$ cat src/rtl/platform_pkg.sv
// rtl/platform_pkg.sv - shared platform Wishbone sizing and DDR3 arbiter types
package platform_pkg;

  localparam int SEC_WB_AW = 32;
  localparam int SEC_WB_DW = 32;

  typedef enum logic [1:0] {
    IDLE   = 2'd0,
    GNT_M0 = 2'd1,
    GNT_M1 = 2'd2,
    DRAIN  = 2'd3
  } ddr3_arb_state_t;

  typedef enum logic {
    M0 = 1'b0,
    M1 = 1'b1
  } ddr3_arb_master_t;

endpackage

$ cat src/rtl/wishbone_if.sv
// rtl/wishbone_if.sv - pipelined Wishbone bus bundle with master/slave views
interface wishbone_if #(
  parameter int AW = 32,
  parameter int DW = 32
);

  logic            cyc;
  logic            stb;
  logic            we;
  logic [AW-1:0]   addr;
  logic [DW/8-1:0] sel;
  logic [DW-1:0]   wdata;
  logic [DW-1:0]   rdata;
  logic            ack;
  logic            err;
  logic            stall;

  modport master (
    output cyc, stb, we, addr, sel, wdata,
    input  rdata, ack, err, stall
  );

  modport slave (
    input  cyc, stb, we, addr, sel, wdata,
    output rdata, ack, err, stall
  );

endinterface

$ cat src/rtl/wb_outstanding_cnt.sv
// rtl/wb_outstanding_cnt.sv - accepted-but-unanswered request counter with saturation
module wb_outstanding_cnt #(
  parameter int MAX_OUTSTANDING = 8,
  localparam int CW = $clog2(MAX_OUTSTANDING + 1)
) (
  input  logic clk_i,
  input  logic rstn_i,
  input  logic accept_i,
  input  logic resp_i,
  input  logic clear_i,
  output logic full_o,
  output logic empty_o
);

  logic [CW-1:0] count_q;
  logic [CW-1:0] count_d;
  logic          inc;
  logic          dec;

  assign full_o  = (count_q == CW'(MAX_OUTSTANDING));
  assign empty_o = (count_q == '0);

  // A response with nothing in flight is spurious and never moves the count;
  // an accept while full cannot happen because the arbiter gates stb, but is
  // ignored here as well so the count can never wrap.
  always_comb begin
    inc     = accept_i & ~full_o;
    dec     = resp_i & ~empty_o;
    count_d = count_q;
    if (clear_i) begin
      count_d = '0;
    end else if (inc && !dec) begin
      count_d = count_q + CW'(1);
    end else if (dec && !inc) begin
      count_d = count_q - CW'(1);
    end
  end

  // Count register.
  always_ff @(posedge clk_i) begin
    if (!rstn_i) begin
      count_q <= '0;
    end else begin
      count_q <= count_d;
    end
  end

endmodule

$ cat src/rtl/ddr3_wb_arbiter.sv
// rtl/ddr3_wb_arbiter.sv - two-master round-robin Wishbone arbiter for the DDR3 port (watchdog: DDR3_WB_ARB_TIMEOUT_EN)
module ddr3_wb_arbiter
  import platform_pkg::*;
#(
  parameter int AW              = SEC_WB_AW,
  parameter int DW              = SEC_WB_DW,
  parameter int MAX_OUTSTANDING = 8,
  parameter int TIMEOUT_CYCLES  = 1024
) (
  input  logic       clk_i,
  input  logic       rstn_i,
  wishbone_if.slave  m0_wb_if,
  wishbone_if.slave  m1_wb_if,
  wishbone_if.master s_wb_if
`ifdef DDR3_WB_ARB_TIMEOUT_EN
  ,
  output logic       timeout_o
`endif
);

  if (MAX_OUTSTANDING < 2 || (MAX_OUTSTANDING & (MAX_OUTSTANDING - 1)) != 0 ||
      TIMEOUT_CYCLES < 2) begin : g_bad_cfg
    $error("ddr3_wb_arbiter: MAX_OUTSTANDING must be a power of two >= 2, TIMEOUT_CYCLES >= 2");
  end

  ddr3_arb_state_t  state_q;
  ddr3_arb_state_t  state_d;
  ddr3_arb_master_t last_grant_q;
  ddr3_arb_master_t last_grant_d;

  logic            cnt_full;
  logic            cnt_empty;
  logic            s_accept;
  logic            s_resp;
  logic            wd_fire;

  logic            g_cyc;
  logic            g_stb;
  logic            g_we;
  logic [AW-1:0]   g_addr;
  logic [DW/8-1:0] g_sel;
  logic [DW-1:0]   g_wdata;

  assign s_accept = s_wb_if.stb & ~s_wb_if.stall;
  assign s_resp   = s_wb_if.ack | s_wb_if.err;

  wb_outstanding_cnt #(
    .MAX_OUTSTANDING (MAX_OUTSTANDING)
  ) u_outstanding (
    .clk_i    (clk_i),
    .rstn_i   (rstn_i),
    .accept_i (s_accept),
    .resp_i   (s_resp),
    .clear_i  (wd_fire),
    .full_o   (cnt_full),
    .empty_o  (cnt_empty)
  );

  // Request side of whichever master the grant state points at.
  always_comb begin
    if (state_q == GNT_M1) begin
      g_cyc   = m1_wb_if.cyc;
      g_stb   = m1_wb_if.stb;
      g_we    = m1_wb_if.we;
      g_addr  = m1_wb_if.addr;
      g_sel   = m1_wb_if.sel;
      g_wdata = m1_wb_if.wdata;
    end else begin
      g_cyc   = m0_wb_if.cyc;
      g_stb   = m0_wb_if.stb;
      g_we    = m0_wb_if.we;
      g_addr  = m0_wb_if.addr;
      g_sel   = m0_wb_if.sel;
      g_wdata = m0_wb_if.wdata;
    end
  end

  // Next-state logic and bus routing; reset forces the idle bus picture.
  always_comb begin
    s_wb_if.cyc    = 1'b0;
    s_wb_if.stb    = 1'b0;
    s_wb_if.we     = 1'b0;
    s_wb_if.addr   = '0;
    s_wb_if.sel    = '0;
    s_wb_if.wdata  = '0;
    m0_wb_if.rdata = '0;
    m0_wb_if.ack   = 1'b0;
    m0_wb_if.err   = 1'b0;
    m0_wb_if.stall = 1'b1;
    m1_wb_if.rdata = '0;
    m1_wb_if.ack   = 1'b0;
    m1_wb_if.err   = 1'b0;
    m1_wb_if.stall = 1'b1;
    state_d        = state_q;
    last_grant_d   = last_grant_q;

    if (rstn_i) begin
      unique case (state_q)
        IDLE: begin
          if (m0_wb_if.cyc && m1_wb_if.cyc) begin
            state_d = (last_grant_q == M0) ? GNT_M1 : GNT_M0;
          end else if (m0_wb_if.cyc) begin
            state_d = GNT_M0;
          end else if (m1_wb_if.cyc) begin
            state_d = GNT_M1;
          end
        end

        GNT_M0, GNT_M1: begin
          // Keep cyc up in the cycle the master lets go if responses are
          // still owed, so the controller never sees the cycle abandoned.
          s_wb_if.cyc   = g_cyc | ~cnt_empty;
          s_wb_if.stb   = g_cyc & g_stb & ~cnt_full;
          s_wb_if.we    = g_we;
          s_wb_if.addr  = g_addr;
          s_wb_if.sel   = g_sel;
          s_wb_if.wdata = g_wdata;
          if (state_q == GNT_M0) begin
            m0_wb_if.rdata = s_wb_if.rdata;
            m0_wb_if.ack   = s_wb_if.ack & ~cnt_empty;
            m0_wb_if.err   = s_wb_if.err & ~cnt_empty;
            m0_wb_if.stall = s_wb_if.stall | cnt_full;
          end else begin
            m1_wb_if.rdata = s_wb_if.rdata;
            m1_wb_if.ack   = s_wb_if.ack & ~cnt_empty;
            m1_wb_if.err   = s_wb_if.err & ~cnt_empty;
            m1_wb_if.stall = s_wb_if.stall | cnt_full;
          end
          if (!g_cyc) begin
            last_grant_d = (state_q == GNT_M0) ? M0 : M1;
            state_d      = cnt_empty ? IDLE : DRAIN;
          end
        end

        DRAIN: begin
          s_wb_if.cyc = 1'b1;
          if (cnt_empty) begin
            state_d = IDLE;
          end
        end

        default: state_d = IDLE;
      endcase

      if (wd_fire) begin
        s_wb_if.cyc = 1'b0;
        s_wb_if.stb = 1'b0;
        state_d     = IDLE;
        if (state_q == GNT_M0) begin
          m0_wb_if.ack = 1'b0;
          m0_wb_if.err = 1'b1;
          last_grant_d = M0;
        end else if (state_q == GNT_M1) begin
          m1_wb_if.ack = 1'b0;
          m1_wb_if.err = 1'b1;
          last_grant_d = M1;
        end
      end
    end
  end

  // Arbiter state and round-robin history.
  always_ff @(posedge clk_i) begin
    if (!rstn_i) begin
      state_q      <= IDLE;
      last_grant_q <= M1;
    end else begin
      state_q      <= state_d;
      last_grant_q <= last_grant_d;
    end
  end

`ifdef DDR3_WB_ARB_TIMEOUT_EN
  localparam int WDW = $clog2(TIMEOUT_CYCLES + 1);

  logic [WDW-1:0] wd_cnt_q;
  logic [WDW-1:0] wd_cnt_d;
  logic           timeout_q;
  logic           timeout_d;

  // Watchdog: counts silent cycles while anything is in flight.
  always_comb begin
    wd_cnt_d  = wd_cnt_q;
    timeout_d = timeout_q;
    wd_fire   = 1'b0;
    if (cnt_empty || s_resp) begin
      wd_cnt_d = '0;
    end else if (wd_cnt_q == WDW'(TIMEOUT_CYCLES - 1)) begin
      wd_fire   = 1'b1;
      wd_cnt_d  = '0;
      timeout_d = 1'b1;
    end else begin
      wd_cnt_d = wd_cnt_q + WDW'(1);
    end
  end

  // Watchdog count and sticky flag.
  always_ff @(posedge clk_i) begin
    if (!rstn_i) begin
      wd_cnt_q  <= '0;
      timeout_q <= 1'b0;
    end else begin
      wd_cnt_q  <= wd_cnt_d;
      timeout_q <= timeout_d;
    end
  end

  assign timeout_o = timeout_q;
`else
  assign wd_fire = 1'b0;
`endif

endmodule

$ cat src/flat_wrapper.sv
// flat-port wrapper written by rule: the top's interface ports become plain ports
module ddr3_wb_arbiter_flat import platform_pkg::*;
#(
  parameter int AW              = SEC_WB_AW,
  parameter int DW              = SEC_WB_DW,
  parameter int MAX_OUTSTANDING = 8,
  parameter int TIMEOUT_CYCLES  = 1024
)
  (clk_i, rstn_i, m0_wb_if_cyc, m0_wb_if_stb, m0_wb_if_we, m0_wb_if_addr, m0_wb_if_sel, m0_wb_if_wdata, m0_wb_if_rdata, m0_wb_if_ack, m0_wb_if_err, m0_wb_if_stall, m1_wb_if_cyc, m1_wb_if_stb, m1_wb_if_we, m1_wb_if_addr, m1_wb_if_sel, m1_wb_if_wdata, m1_wb_if_rdata, m1_wb_if_ack, m1_wb_if_err, m1_wb_if_stall, s_wb_if_cyc, s_wb_if_stb, s_wb_if_we, s_wb_if_addr, s_wb_if_sel, s_wb_if_wdata, s_wb_if_rdata, s_wb_if_ack, s_wb_if_err, s_wb_if_stall);
  wishbone_if #(.AW(AW), .DW(DW)) m0_wb_if_i ();
  wishbone_if #(.AW(AW), .DW(DW)) m1_wb_if_i ();
  wishbone_if #(.AW(AW), .DW(DW)) s_wb_if_i ();
  input  logic clk_i;
  input  logic rstn_i;
  input wire logic [$bits(m0_wb_if_i.cyc)-1:0] m0_wb_if_cyc;
  input wire logic [$bits(m0_wb_if_i.stb)-1:0] m0_wb_if_stb;
  input wire logic [$bits(m0_wb_if_i.we)-1:0] m0_wb_if_we;
  input wire logic [$bits(m0_wb_if_i.addr)-1:0] m0_wb_if_addr;
  input wire logic [$bits(m0_wb_if_i.sel)-1:0] m0_wb_if_sel;
  input wire logic [$bits(m0_wb_if_i.wdata)-1:0] m0_wb_if_wdata;
  output wire logic [$bits(m0_wb_if_i.rdata)-1:0] m0_wb_if_rdata;
  output wire logic [$bits(m0_wb_if_i.ack)-1:0] m0_wb_if_ack;
  output wire logic [$bits(m0_wb_if_i.err)-1:0] m0_wb_if_err;
  output wire logic [$bits(m0_wb_if_i.stall)-1:0] m0_wb_if_stall;
  input wire logic [$bits(m1_wb_if_i.cyc)-1:0] m1_wb_if_cyc;
  input wire logic [$bits(m1_wb_if_i.stb)-1:0] m1_wb_if_stb;
  input wire logic [$bits(m1_wb_if_i.we)-1:0] m1_wb_if_we;
  input wire logic [$bits(m1_wb_if_i.addr)-1:0] m1_wb_if_addr;
  input wire logic [$bits(m1_wb_if_i.sel)-1:0] m1_wb_if_sel;
  input wire logic [$bits(m1_wb_if_i.wdata)-1:0] m1_wb_if_wdata;
  output wire logic [$bits(m1_wb_if_i.rdata)-1:0] m1_wb_if_rdata;
  output wire logic [$bits(m1_wb_if_i.ack)-1:0] m1_wb_if_ack;
  output wire logic [$bits(m1_wb_if_i.err)-1:0] m1_wb_if_err;
  output wire logic [$bits(m1_wb_if_i.stall)-1:0] m1_wb_if_stall;
  output wire logic [$bits(s_wb_if_i.cyc)-1:0] s_wb_if_cyc;
  output wire logic [$bits(s_wb_if_i.stb)-1:0] s_wb_if_stb;
  output wire logic [$bits(s_wb_if_i.we)-1:0] s_wb_if_we;
  output wire logic [$bits(s_wb_if_i.addr)-1:0] s_wb_if_addr;
  output wire logic [$bits(s_wb_if_i.sel)-1:0] s_wb_if_sel;
  output wire logic [$bits(s_wb_if_i.wdata)-1:0] s_wb_if_wdata;
  input wire logic [$bits(s_wb_if_i.rdata)-1:0] s_wb_if_rdata;
  input wire logic [$bits(s_wb_if_i.ack)-1:0] s_wb_if_ack;
  input wire logic [$bits(s_wb_if_i.err)-1:0] s_wb_if_err;
  input wire logic [$bits(s_wb_if_i.stall)-1:0] s_wb_if_stall;
  assign m0_wb_if_i.cyc = m0_wb_if_cyc;
  assign m0_wb_if_i.stb = m0_wb_if_stb;
  assign m0_wb_if_i.we = m0_wb_if_we;
  assign m0_wb_if_i.addr = m0_wb_if_addr;
  assign m0_wb_if_i.sel = m0_wb_if_sel;
  assign m0_wb_if_i.wdata = m0_wb_if_wdata;
  assign m0_wb_if_rdata = m0_wb_if_i.rdata;
  assign m0_wb_if_ack = m0_wb_if_i.ack;
  assign m0_wb_if_err = m0_wb_if_i.err;
  assign m0_wb_if_stall = m0_wb_if_i.stall;
  assign m1_wb_if_i.cyc = m1_wb_if_cyc;
  assign m1_wb_if_i.stb = m1_wb_if_stb;
  assign m1_wb_if_i.we = m1_wb_if_we;
  assign m1_wb_if_i.addr = m1_wb_if_addr;
  assign m1_wb_if_i.sel = m1_wb_if_sel;
  assign m1_wb_if_i.wdata = m1_wb_if_wdata;
  assign m1_wb_if_rdata = m1_wb_if_i.rdata;
  assign m1_wb_if_ack = m1_wb_if_i.ack;
  assign m1_wb_if_err = m1_wb_if_i.err;
  assign m1_wb_if_stall = m1_wb_if_i.stall;
  assign s_wb_if_cyc = s_wb_if_i.cyc;
  assign s_wb_if_stb = s_wb_if_i.stb;
  assign s_wb_if_we = s_wb_if_i.we;
  assign s_wb_if_addr = s_wb_if_i.addr;
  assign s_wb_if_sel = s_wb_if_i.sel;
  assign s_wb_if_wdata = s_wb_if_i.wdata;
  assign s_wb_if_i.rdata = s_wb_if_rdata;
  assign s_wb_if_i.ack = s_wb_if_ack;
  assign s_wb_if_i.err = s_wb_if_err;
  assign s_wb_if_i.stall = s_wb_if_stall;
  ddr3_wb_arbiter #(.AW(AW), .DW(DW), .MAX_OUTSTANDING(MAX_OUTSTANDING), .TIMEOUT_CYCLES(TIMEOUT_CYCLES)) u_core (.clk_i(clk_i), .rstn_i(rstn_i), .m0_wb_if(m0_wb_if_i), .m1_wb_if(m1_wb_if_i), .s_wb_if(s_wb_if_i));
endmodule
$ cat config.mk
export PLATFORM = asap7
export DESIGN_NAME = ddr3_wb_arbiter_flat
export DESIGN_NICKNAME = d
export VERILOG_FILES = /design/src/rtl/platform_pkg.sv /design/src/rtl/wishbone_if.sv /design/src/rtl/wb_outstanding_cnt.sv /design/src/rtl/ddr3_wb_arbiter.sv /design/src/flat_wrapper.sv
export SDC_FILE = /design/constraint.sdc
export NUM_CORES = 1
export LEC_CHECK = 0
export BUFFER_PORTS_ARGS = -buffer_cell BUFx2_ASAP7_75t_R
export CAP_MARGIN = 30
export CORE_AREA = 0.8 0.8 10.3 10.5
export CORNER = BC
export CTS_CLUSTER_DIAMETER = 15
export DETAILED_ROUTE_END_ITERATION = 16
export DIE_AREA = 0 0 11.1 11.3
export PLACE_DENSITY_LB_ADDON = 0.08
export SYNTH_ARGS = -nofsm -noshare
export SYNTH_HDL_FRONTEND = slang
export SYNTH_SLANG_ARGS = --single-unit
$ cat constraint.sdc
# times in ps, capacitances in fF
create_clock -name clk_i -period 355 [get_ports clk_i]
set_input_delay 106.5 -clock clk_i [delete_from_list [all_inputs] [get_ports clk_i]]
set_output_delay 106.5 -clock clk_i [all_outputs]
set_load 2 [all_outputs]
==> summary.md, run 1 <==
| Metric | Value |
|---|---|
| RSZ-0062 raised after global routing | `false` |
| Core Area | `89.3 sq um` |
| FF-to-FF path depth | `10` |
| Final WL | `roughly 1400 um` |
| LEAKAGE | `32.8 nW` |
| Boundary pin count | `320` |
| Hold Crit Class | `reg2reg` |
| Status | `finished clean` |
| Cell mode on critical path | `BUFx2` |
| Cell with the most instances after synthesis | `AO22x1` |
| Overflow after GRT | `0` |
| Crit path cell chain | `BUFx2, AND3x2, BUFx6f, AO22x1, BUFx2` |
| Average wire per standard cell | `2.31 um` |
| Initial Utilization | `between 20% and 30%` |
| Layout Area Growth over Synthesis | `95.7%` |
| Hold buffer count at cts | `0` |
| Layout Cells excl Fill | `613` |
| Max Slew Vio Count | `0` |
| Period utilization | `96.2%` |
| Worst EP required | `between 200 and 250 ps` |
| Max stage delay on crit path | `roughly 34 ps` |
| Synthesized Nets | `about 420` |
| Die Y | `11.3 um` |
| CTS Sinks | `7` |
| Post-synth top area share | `35.5%` |
| Placed insts | `609` |
| Crit path max-delay family | `buffers and inverters` |
| CP Class | `in2out` |
| Mapped Avg Cell Area | `0.107 sq um` |
| Post-Route Setup TNS | `0 ps` |
| Die W | `11.1 um` |
| Setup-failing EPs final | `0` |
| CTS max path bufs | `2` |
| Worst r2r src | `u_core.u_outstanding.count_q[0]` |
| Final Critical Period | `about 340 ps` |
| Port buffer count | `319` |
| Postcts setup bufs | `0` |
| H-tree depth | `1` |
| Final Hold Fails | `0` |
| Hold EP | `u_core.last_grant_q` |
| Total number of yosys warnings | `1` |
| Cell Area, Placed | `49.6 sq um` |
| Cts repair resizes | `0` |
| Worst Setup Start Kind | `primary input` |
| Nets | `approximately 720` |
| Max VDD drop | `2.81 mV` |
| Most frequent cells after synthesis | `69 x AO22x1, 68 x AND2x2, 23 x BUFx2, 10 x NAND2x1, 9 x INVx1` |
| Area leader, netlist | `AO22x1` |
| Worst-Margin Slew | `69.2 ps` |
| Crit path max fanout | `64` |
| Clock slew at reported path FFs | `12 ps` |
| Initial DRC Count | `80` |
| Post-synthesis sequential area ratio | `under 10%` |
| Worst Slack Setup Final | `13.5 ps` |
| ANT cells | `0` |
| FF-to-FF setup slack | `115 ps` |
| GRT Total Usage | `about 13%` |
| Post-DP HPWL | `1240 um` |
| Fraction of final layout cells sized beyond drive strength 1 | `76.1%` |
| Root Driver | `BUFx2` |
| TritonCTS Buffers | `3` |
| Pre-CTS setup slack | `around 19 ps` |
| Fin Hold WS | `between 50 and 60 ps` |
| PD cells | `~9000 nW/um^2` |
| Number of global-route vias before repair | `~3700` |
| DRC | `0` |
| Most used DFF post-synth | `DFFHQNx1` |
| DR pass1 iterations | `2` |
| Max cap viols | `0` |
| Slowest cell on crit path | `AO22x1` |
| Area of the die | `125 sq um` |
| Final ANT Viol Nets | `0` |
| Worst hold path stage count | `2` |
| Ys async rst share | `0%` |
| RR Endpoint | `u_core.u_outstanding.count_q[2]` |
| Largest net degree at the start of global routing | `between 60 and 70` |
| FP Rows | `35` |
| Critical path data arrival time | `235 ps` |
| Min-Delay Startpoint | `u_core.last_grant_q` |
| Critical path capture point type | `output port` |
| Yosys cell types | `27` |
| Slew margin rel. | `78.4%` |
| Post-Synthesis Cell Area | `25.5 sq um` |
| Cell area after layout | `between 40 and 50 sq um` |
| Avg Vias per Cell | `around 6.5` |
| Top cells by area, synth | `AO22x1 36%, AND2x2 23%, DFFHQNx1 8.0%, BUFx2 6.6%, NAND2x1 3.4%` |
| Post-Syn Instances | `239` |
| GP Congestion | `0.583` |
| F_max | `2.93 GHz` |
| CTS tree | `done` |
| Seq cells post-synth | `7` |
| First-pass GRT wire length | `1950 um` |
| WP buf/inv | `3` |
| Clock Skew | `1.55 ps` |
| Routed via count | `slightly below 4000` |
| Worst skew pair latency | `28 ps` |
layout by cell type, fill, tap and decap left out, types with 2 or more instances in the layout:
master and count:
BUFx2 323, AO22x1 69, AND2x2 68, NAND2x1 10
INVx1 9, AO21x1 7, NOR2x1 7, DFFHQNx1 7
AND3x1 6, OA21x2 6, OR3x1 3, OR4x1 3
OA211x2 3, BUFx6f 3, BUFx3 3, AND3x2 2
AOI21x1 2, AND4x1 2
final cells by class:
class                           instances  area (sq um)
Multi-Input combinational cell        196          21.0
Inverter                               11         0.554
Sequential cell                         7          2.04
Clock buffer                            4         0.292
Tap cell                               70          2.04
Fill cell                             537          39.5
Timing Repair Buffer                  325          24.0
worst max-delay path by stage:
stage | startpoint | to | slack [ps] | cells past startpoint
after floorplan | rstn_i | m1_wb_if_rdata[22] | 29 | 5
after global placement | rstn_i | s_wb_if_wdata[27] | 20 | 5
after detailed placement | rstn_i | s_wb_if_wdata[4] | 19 | 5
after CTS | rstn_i | s_wb_if_wdata[4] | 20 | 5
after global routing | rstn_i | s_wb_if_addr[29] | 14 | 5
final | rstn_i | s_wb_if_addr[29] | 14 | 5
tightest hold or removal path: cells and delay by family (launching register included):
family / cells / cell delay, ps
flops: 1 / 41
compound gates: 2 / 23
metal layers:
layer  track usage [%]  vias to the layer above  wire [um]
M7                   0                        -          0
M6                   0                        0          0
M5                7.95                        6        195
M4                10.9                      220        275
M3                20.1                      437        513
M2                24.3                     1828        433
M1                   -                     1475          -
flip-flops by register name, summed over array words and instances (netlist names):
name	cells
u_core.last_grant_q	1
u_core.u_outstanding.count_q	4
u_core.state_q	2
report_power, final:
part,internal [mW],switching [mW],total (mW)
clock network,0.0148,0.0114,0.0262
registers,0.0485,0.0166,0.0651
logic,0.187,0.179,0.366
through the flow:
stage	total power, mW	utilization (%)
after floorplan	0.302	-
after global placement	0.431	55.5
after detailed placement	0.432	55.5
after CTS	0.458	55.8
after global routing	0.475	55.8
final	0.457	55.8
cells by family (layout without fill, tap and decap cells):
logic type | count (synthesis) | in the layout | synth area share (%)
AO/OA/AOI/OAI | 91 | 91 | 44.9
adder cells (fa/ha/maj) | 2 | 2 | 1.32
buffers and inverters | 36 | 340 | 9.79
flip-flops | 7 | 7 | 8.01
AND/OR/NAND/NOR | 103 | 103 | 35.9
Note: power is estimated with default switching activity, not from simulation.
==> run 2, diff against run 1 <==
Clock period 355 ps to 360 ps, I/O delays scaled along.
==> run 2 against run 1 <==
Sequential share of layout area barely moved. Combinational power fell by 1%. Core utilization rose by 0.26 points.
==> summary.md, run 2 (synthesis results as in run 1) <==
| Metric | Value |
|---|---|
| Largest register FFs | `4` |
| CP Class | `in2out` |
| CTS Sinks | `7` |
| First-pass GRT wire length | `1990 um` |
| Avg Vias per Cell | `6.34` |
| Core Area | `89.3 sq um` |
| Final Critical Period | `344 ps` |
| Slew margin rel. | `79.9%` |
| Critical path capture point type | `output port` |
| DRC | `0` |
| Clock slew at reported path FFs | `between 10 and 15 ps` |
| Die Y | `11.3 um` |
| Initial Utilization | `28.5%` |
| Worst hold path stage count | `2` |
| Hold Crit Class | `reg2reg` |
| Boundary pin count | `320` |
| Most common cell after layout, fill and taps aside | `BUFx2` |
| LEAKAGE | `~33 nW` |
| Die W | `11.1 um` |
| Postcts setup bufs | `0` |
| F_max | `2.90 GHz` |
| Root Driver | `BUFx2` |
| Initial DRC Count | `slightly below 60` |
| RR Endpoint | `u_core.u_outstanding.count_q[2]` |
| Post-Route Setup TNS | `0 ps` |
| CTS tree | `done` |
| Worst EP required | `252 ps` |
| Overflow after GRT | `0` |
| Post-DP HPWL | `between 1000 and 1500 um` |
| DRT M2 WL | `447 um` |
| DR pass1 iterations | `4` |
| Nets | `a little over 700` |
| Crit path from | `rstn_i` |
| H-tree depth | `1` |
| Status | `finished clean` |
| Final WL | `1420 um` |
| Max VDD drop | `2.91 mV` |
| M4 WL | `approximately 250 um` |
| Number of global-route vias before repair | `about 3800` |
| Clock Skew | `2.14 ps` |
| M3 wire length | `531 um` |
| Cts repair resizes | `0` |
| Area of the die | `125 sq um` |
| GRT Total Usage | `12.8%` |
| CTS max path bufs | `2` |
| FP Rows | `35` |
| Worst r2r src | `u_core.u_outstanding.count_q[0]` |
| FF-to-FF setup slack | `121 ps` |
| Worst Setup Start Kind | `primary input` |
| Fill count | `541` |
| Power, Total | `453 uW` |
| Worst skew pair latency | `between 20 and 30 ps` |
| Worst-Margin Slew | `64.3 ps` |
| Final ANT Viol Nets | `0` |
| Port buffer count | `roughly 320` |
| Crit path to | `s_wb_if_wdata[27]` |
| Reg with most FFs | `u_core.u_outstanding.count_q` |
| Routed via count | `3899` |
| Critical path data arrival time | `about 240 ps` |
| TritonCTS Buffers | `3` |
| Max Slew Vio Count | `0` |
| Max cap viols | `0` |
| Average wire per standard cell | `between 2 and 2.5 um` |
| GP Congestion | `just under 0.6` |
| Layout Area Growth over Synthesis | `96.6%` |
| Setup-failing EPs final | `0` |
| PD cells | `9040 nW/um^2` |
| Fraction of final layout cells sized beyond drive strength 1 | `roughly three quarters` |
| Crit path max fanout | `30` |
| FF-to-FF path depth | `10` |
| Period utilization | `between 90% and 100%` |
| RSZ-0062 raised after global routing | `false` |
| Final Core Density | `56.1%` |
| Hold buffer count at cts | `0` |
| Commonest non-fill, non-tap cells in the layout | `323 x BUFx2, 69 x AO22x1, 68 x AND2x2` |
| ANT cells | `0` |
| Largest net degree at the start of global routing | `53` |
| Registers with the most flip-flops | `u_core.u_outstanding.count_q: 4 flops, u_core.state_q: 2 flops, u_core.last_grant_q: 1 flops` |
| Final Hold Fails | `0` |
==> run 2: final cells by class <==
class,count,area [sq um],share of cell area (%)
multi-input combinational,196,21.0,41.9
timing repair buffer,327,24.2,48.3
clock buffer,4,0.292,0.582
sequential,7,2.04,4.08
tap,70,2.04,4.08
inverter,11,0.554,1.11
==> run 2: layer usage <==
metal | GRT usage, % | part of all wire (%) | vias up
M4 | 9.56 | 18 | 214
M7 | 0 | 0 | -
M1 | - | - | 1479
M5 | 8.02 | 14 | 0
M3 | 21.0 | 37 | 438
M2 | 25.2 | 31 | 1768
M6 | 0 | 0 | 0
==> run 2: stage by stage <==
step	instance area, sq um	setup slack, ps	cells	hold slack [ps]
global placement	49.8	22.0	611	51.9
CTS	50.1	20.2	615	52.8
detailed placement	49.8	20.2	611	51.7
finish	50.1	15.6	615	52.9
floorplan	25.5	31.1	239	50.0
global route	50.1	10.4	615	54.9
==> run 2: worst max-delay path, stage by stage <==
cell	delay, ps
BUFx2	20
AND3x2	28
BUFx3	30
AO22x1	26
BUFx2	16
==> run 2: how the worst min path moves through the flow <==
stage | start | endpoint | slack (ps)
4_1_cts | u_core.last_grant_q | u_core.last_grant_q | 53
3_5_place_dp | u_core.last_grant_q | u_core.last_grant_q | 52
2_1_floorplan | u_core.last_grant_q | u_core.last_grant_q | 50
6_report | u_core.last_grant_q | u_core.last_grant_q | 53
5_1_grt | u_core.last_grant_q | u_core.last_grant_q | 55
3_3_place_gp | u_core.last_grant_q | u_core.last_grant_q | 52
==> run 2: report_power, final <==
group          leakage [nW]  internal (mW)  switching [mW]
clock                 0.174         0.0146          0.0118
combinational          31.9          0.185           0.177
sequential             1.10         0.0478          0.0163
total                  33.1          0.248           0.205
==> run 3, diff against run 2 <==
Settings changed: REMOVE_ABC_BUFFERS set to 1.
==> run 3 against run 2 <==
Via count grew 0.33%. Clock power hardly changed. Critical path depth stayed put. Maximum frequency rose by 0.81%.
==> summary.md, run 3 (synthesis results as in run 1) <==
| Metric | Value |
|---|---|
| DR pass1 iterations | `4` |
| DRT M2 WL | `491 um` |
| Slew margin rel. | `about four fifths` |
| GRT Total Usage | `14.0%` |
| Cts repair resizes | `0` |
| Initial Utilization | `28.5%` |
| CTS tree | `done` |
| Post-DP HPWL | `1350 um` |
| Core Area | `89.3 sq um` |
| Layout Area Growth over Synthesis | `97.0%` |
| Setup-failing EPs final | `0` |
| Clock slew at reported path FFs | `12 ps` |
| Initial DRC Count | `87` |
| Worst-Margin Slew | `62.1 ps` |
| Crit path max fanout | `38` |
| Largest register FFs | `4` |
| Reg with most FFs | `u_core.u_outstanding.count_q` |
| Final Hold Fails | `0` |
| Port buffer count | `~320` |
| Boundary pin count | `320` |
| Critical path data arrival time | `234 ps` |
| Overflow after GRT | `0` |
| Number of global-route vias before repair | `3919` |
| H-tree depth | `1` |
| Critical path capture point type | `output port` |
| RSZ-0062 raised after global routing | `false` |
| Hold buffer count at cts | `0` |
| CTS max path bufs | `2` |
| Final ANT Viol Nets | `0` |
| Placed insts | `612` |
| M4 WL | `between 300 and 400 um` |
| Die W | `about 11 um` |
| Final Critical Period | `342 ps` |
| FP Rows | `35` |
| Registers with the most flip-flops | `u_core.u_outstanding.count_q: 4 flops, u_core.state_q: 2 flops, u_core.last_grant_q: 1 flops` |
| First-pass GRT wire length | `2140 um` |
| Layout Cells excl Fill | `616` |
| Die Y | `~11 um` |
| TritonCTS Buffers | `3` |
| Max VDD drop | `3.39 mV` |
| GP Congestion | `about 0.6` |
| Commonest non-fill, non-tap cells in the layout | `323 x BUFx2, 69 x AO22x1, 68 x AND2x2` |
| Routed via count | `3912` |
| Root Driver | `BUFx2` |
| M3 wire length | `546 um` |
| LEAKAGE | `between 30 and 40 nW` |
| Area of the die | `around 130 sq um` |
| Most common cell after layout, fill and taps aside | `BUFx2` |
| DRC | `0` |
| Average wire per standard cell | `between 2 and 2.5 um` |
| Worst EP required | `252 ps` |
| Fill count | `578` |
| F_max | `2.93 GHz` |
| Max Slew Vio Count | `0` |
| Worst skew pair latency | `28 ps` |
| Largest net degree at the start of global routing | `39` |
| Max cap viols | `0` |
| PD cells | `9070 nW/um^2` |
| ANT cells | `0` |
| Period utilization | `between 90% and 100%` |
| Clock Skew | `about 1.2 ps` |
| Nets | `~730` |
| Fraction of final layout cells sized beyond drive strength 1 | `~76%` |
| Worst Setup Start Kind | `primary input` |
| Final WL | `approximately 1500 um` |
| Avg Vias per Cell | `6.35` |
| Status | `finished clean` |
| CTS Sinks | `7` |
| CP Class | `in2out` |
| Final Core Density | `56.2%` |
| Hold Crit Class | `reg2reg` |
| Postcts setup bufs | `0` |
run 3: path summary, 6_finish.rpt:
path	startpoint	endpoint	slack [ps]	depth (start not counted)
min reg2reg	u_core.last_grant_q	u_core.last_grant_q	53	2
min	u_core.last_grant_q	u_core.last_grant_q	53	2
max	rstn_i	s_wb_if_wdata[6]	18	5
max reg2reg	u_core.u_outstanding.count_q[0]	u_core.u_outstanding.count_q[2]	119	10
run 3: final cells by class:
| class | count | area (sq um) | area share (%) |
|---|---|---|---|
| Sequential cell | 7 | 2.04 | 4.07 |
| Timing Repair Buffer | 328 | 24.3 | 48.4 |
| Clock buffer | 4 | 0.292 | 0.581 |
| Inverter | 11 | 0.554 | 1.10 |
| Multi-Input combinational cell | 196 | 21.0 | 41.8 |
| Tap cell | 70 | 2.04 | 4.07 |
run 3: routing by layer:
metal / part of all wire [%] / global-route usage [%]
M7: 0 / 0
M6: 0 / 0
M2: 32 / 27.8
M3: 36 / 23.1
M4: 23 / 13.6
M5: 8.8 / 5.30
run 3: report_power, final:
part	switching, mW	total (mW)	internal [mW]
clock	0.0118	0.0265	0.0147
combinational	0.178	0.365	0.186
sequential	0.0163	0.0641	0.0478
run 3: worst max-delay path: stages:
cell and delay [ps]:
BUFx2 14, AND3x2 35, BUFx6f 24, AO22x1 26
BUFx2 16
run 3: metrics by stage:
| stage | hold slack (ps) | power (mW) | instance area [sq um] | setup TNS, ps | setup WS [ps] |
|---|---|---|---|---|---|
| finish | 53.0 | 0.455 | 50.2 | 0 | 18.3 |
| global route | 53.9 | 0.475 | 50.2 | 0 | 12.2 |
| CTS | 52.3 | 0.457 | 50.2 | 0 | 21.7 |
| detailed placement | 52.4 | 0.429 | 49.9 | 0 | 22.7 |
| global placement | 51.4 | 0.428 | 49.9 | 0 | 22.6 |
| floorplan | 49.7 | 0.295 | 23.5 | -7079 | -56.8 |
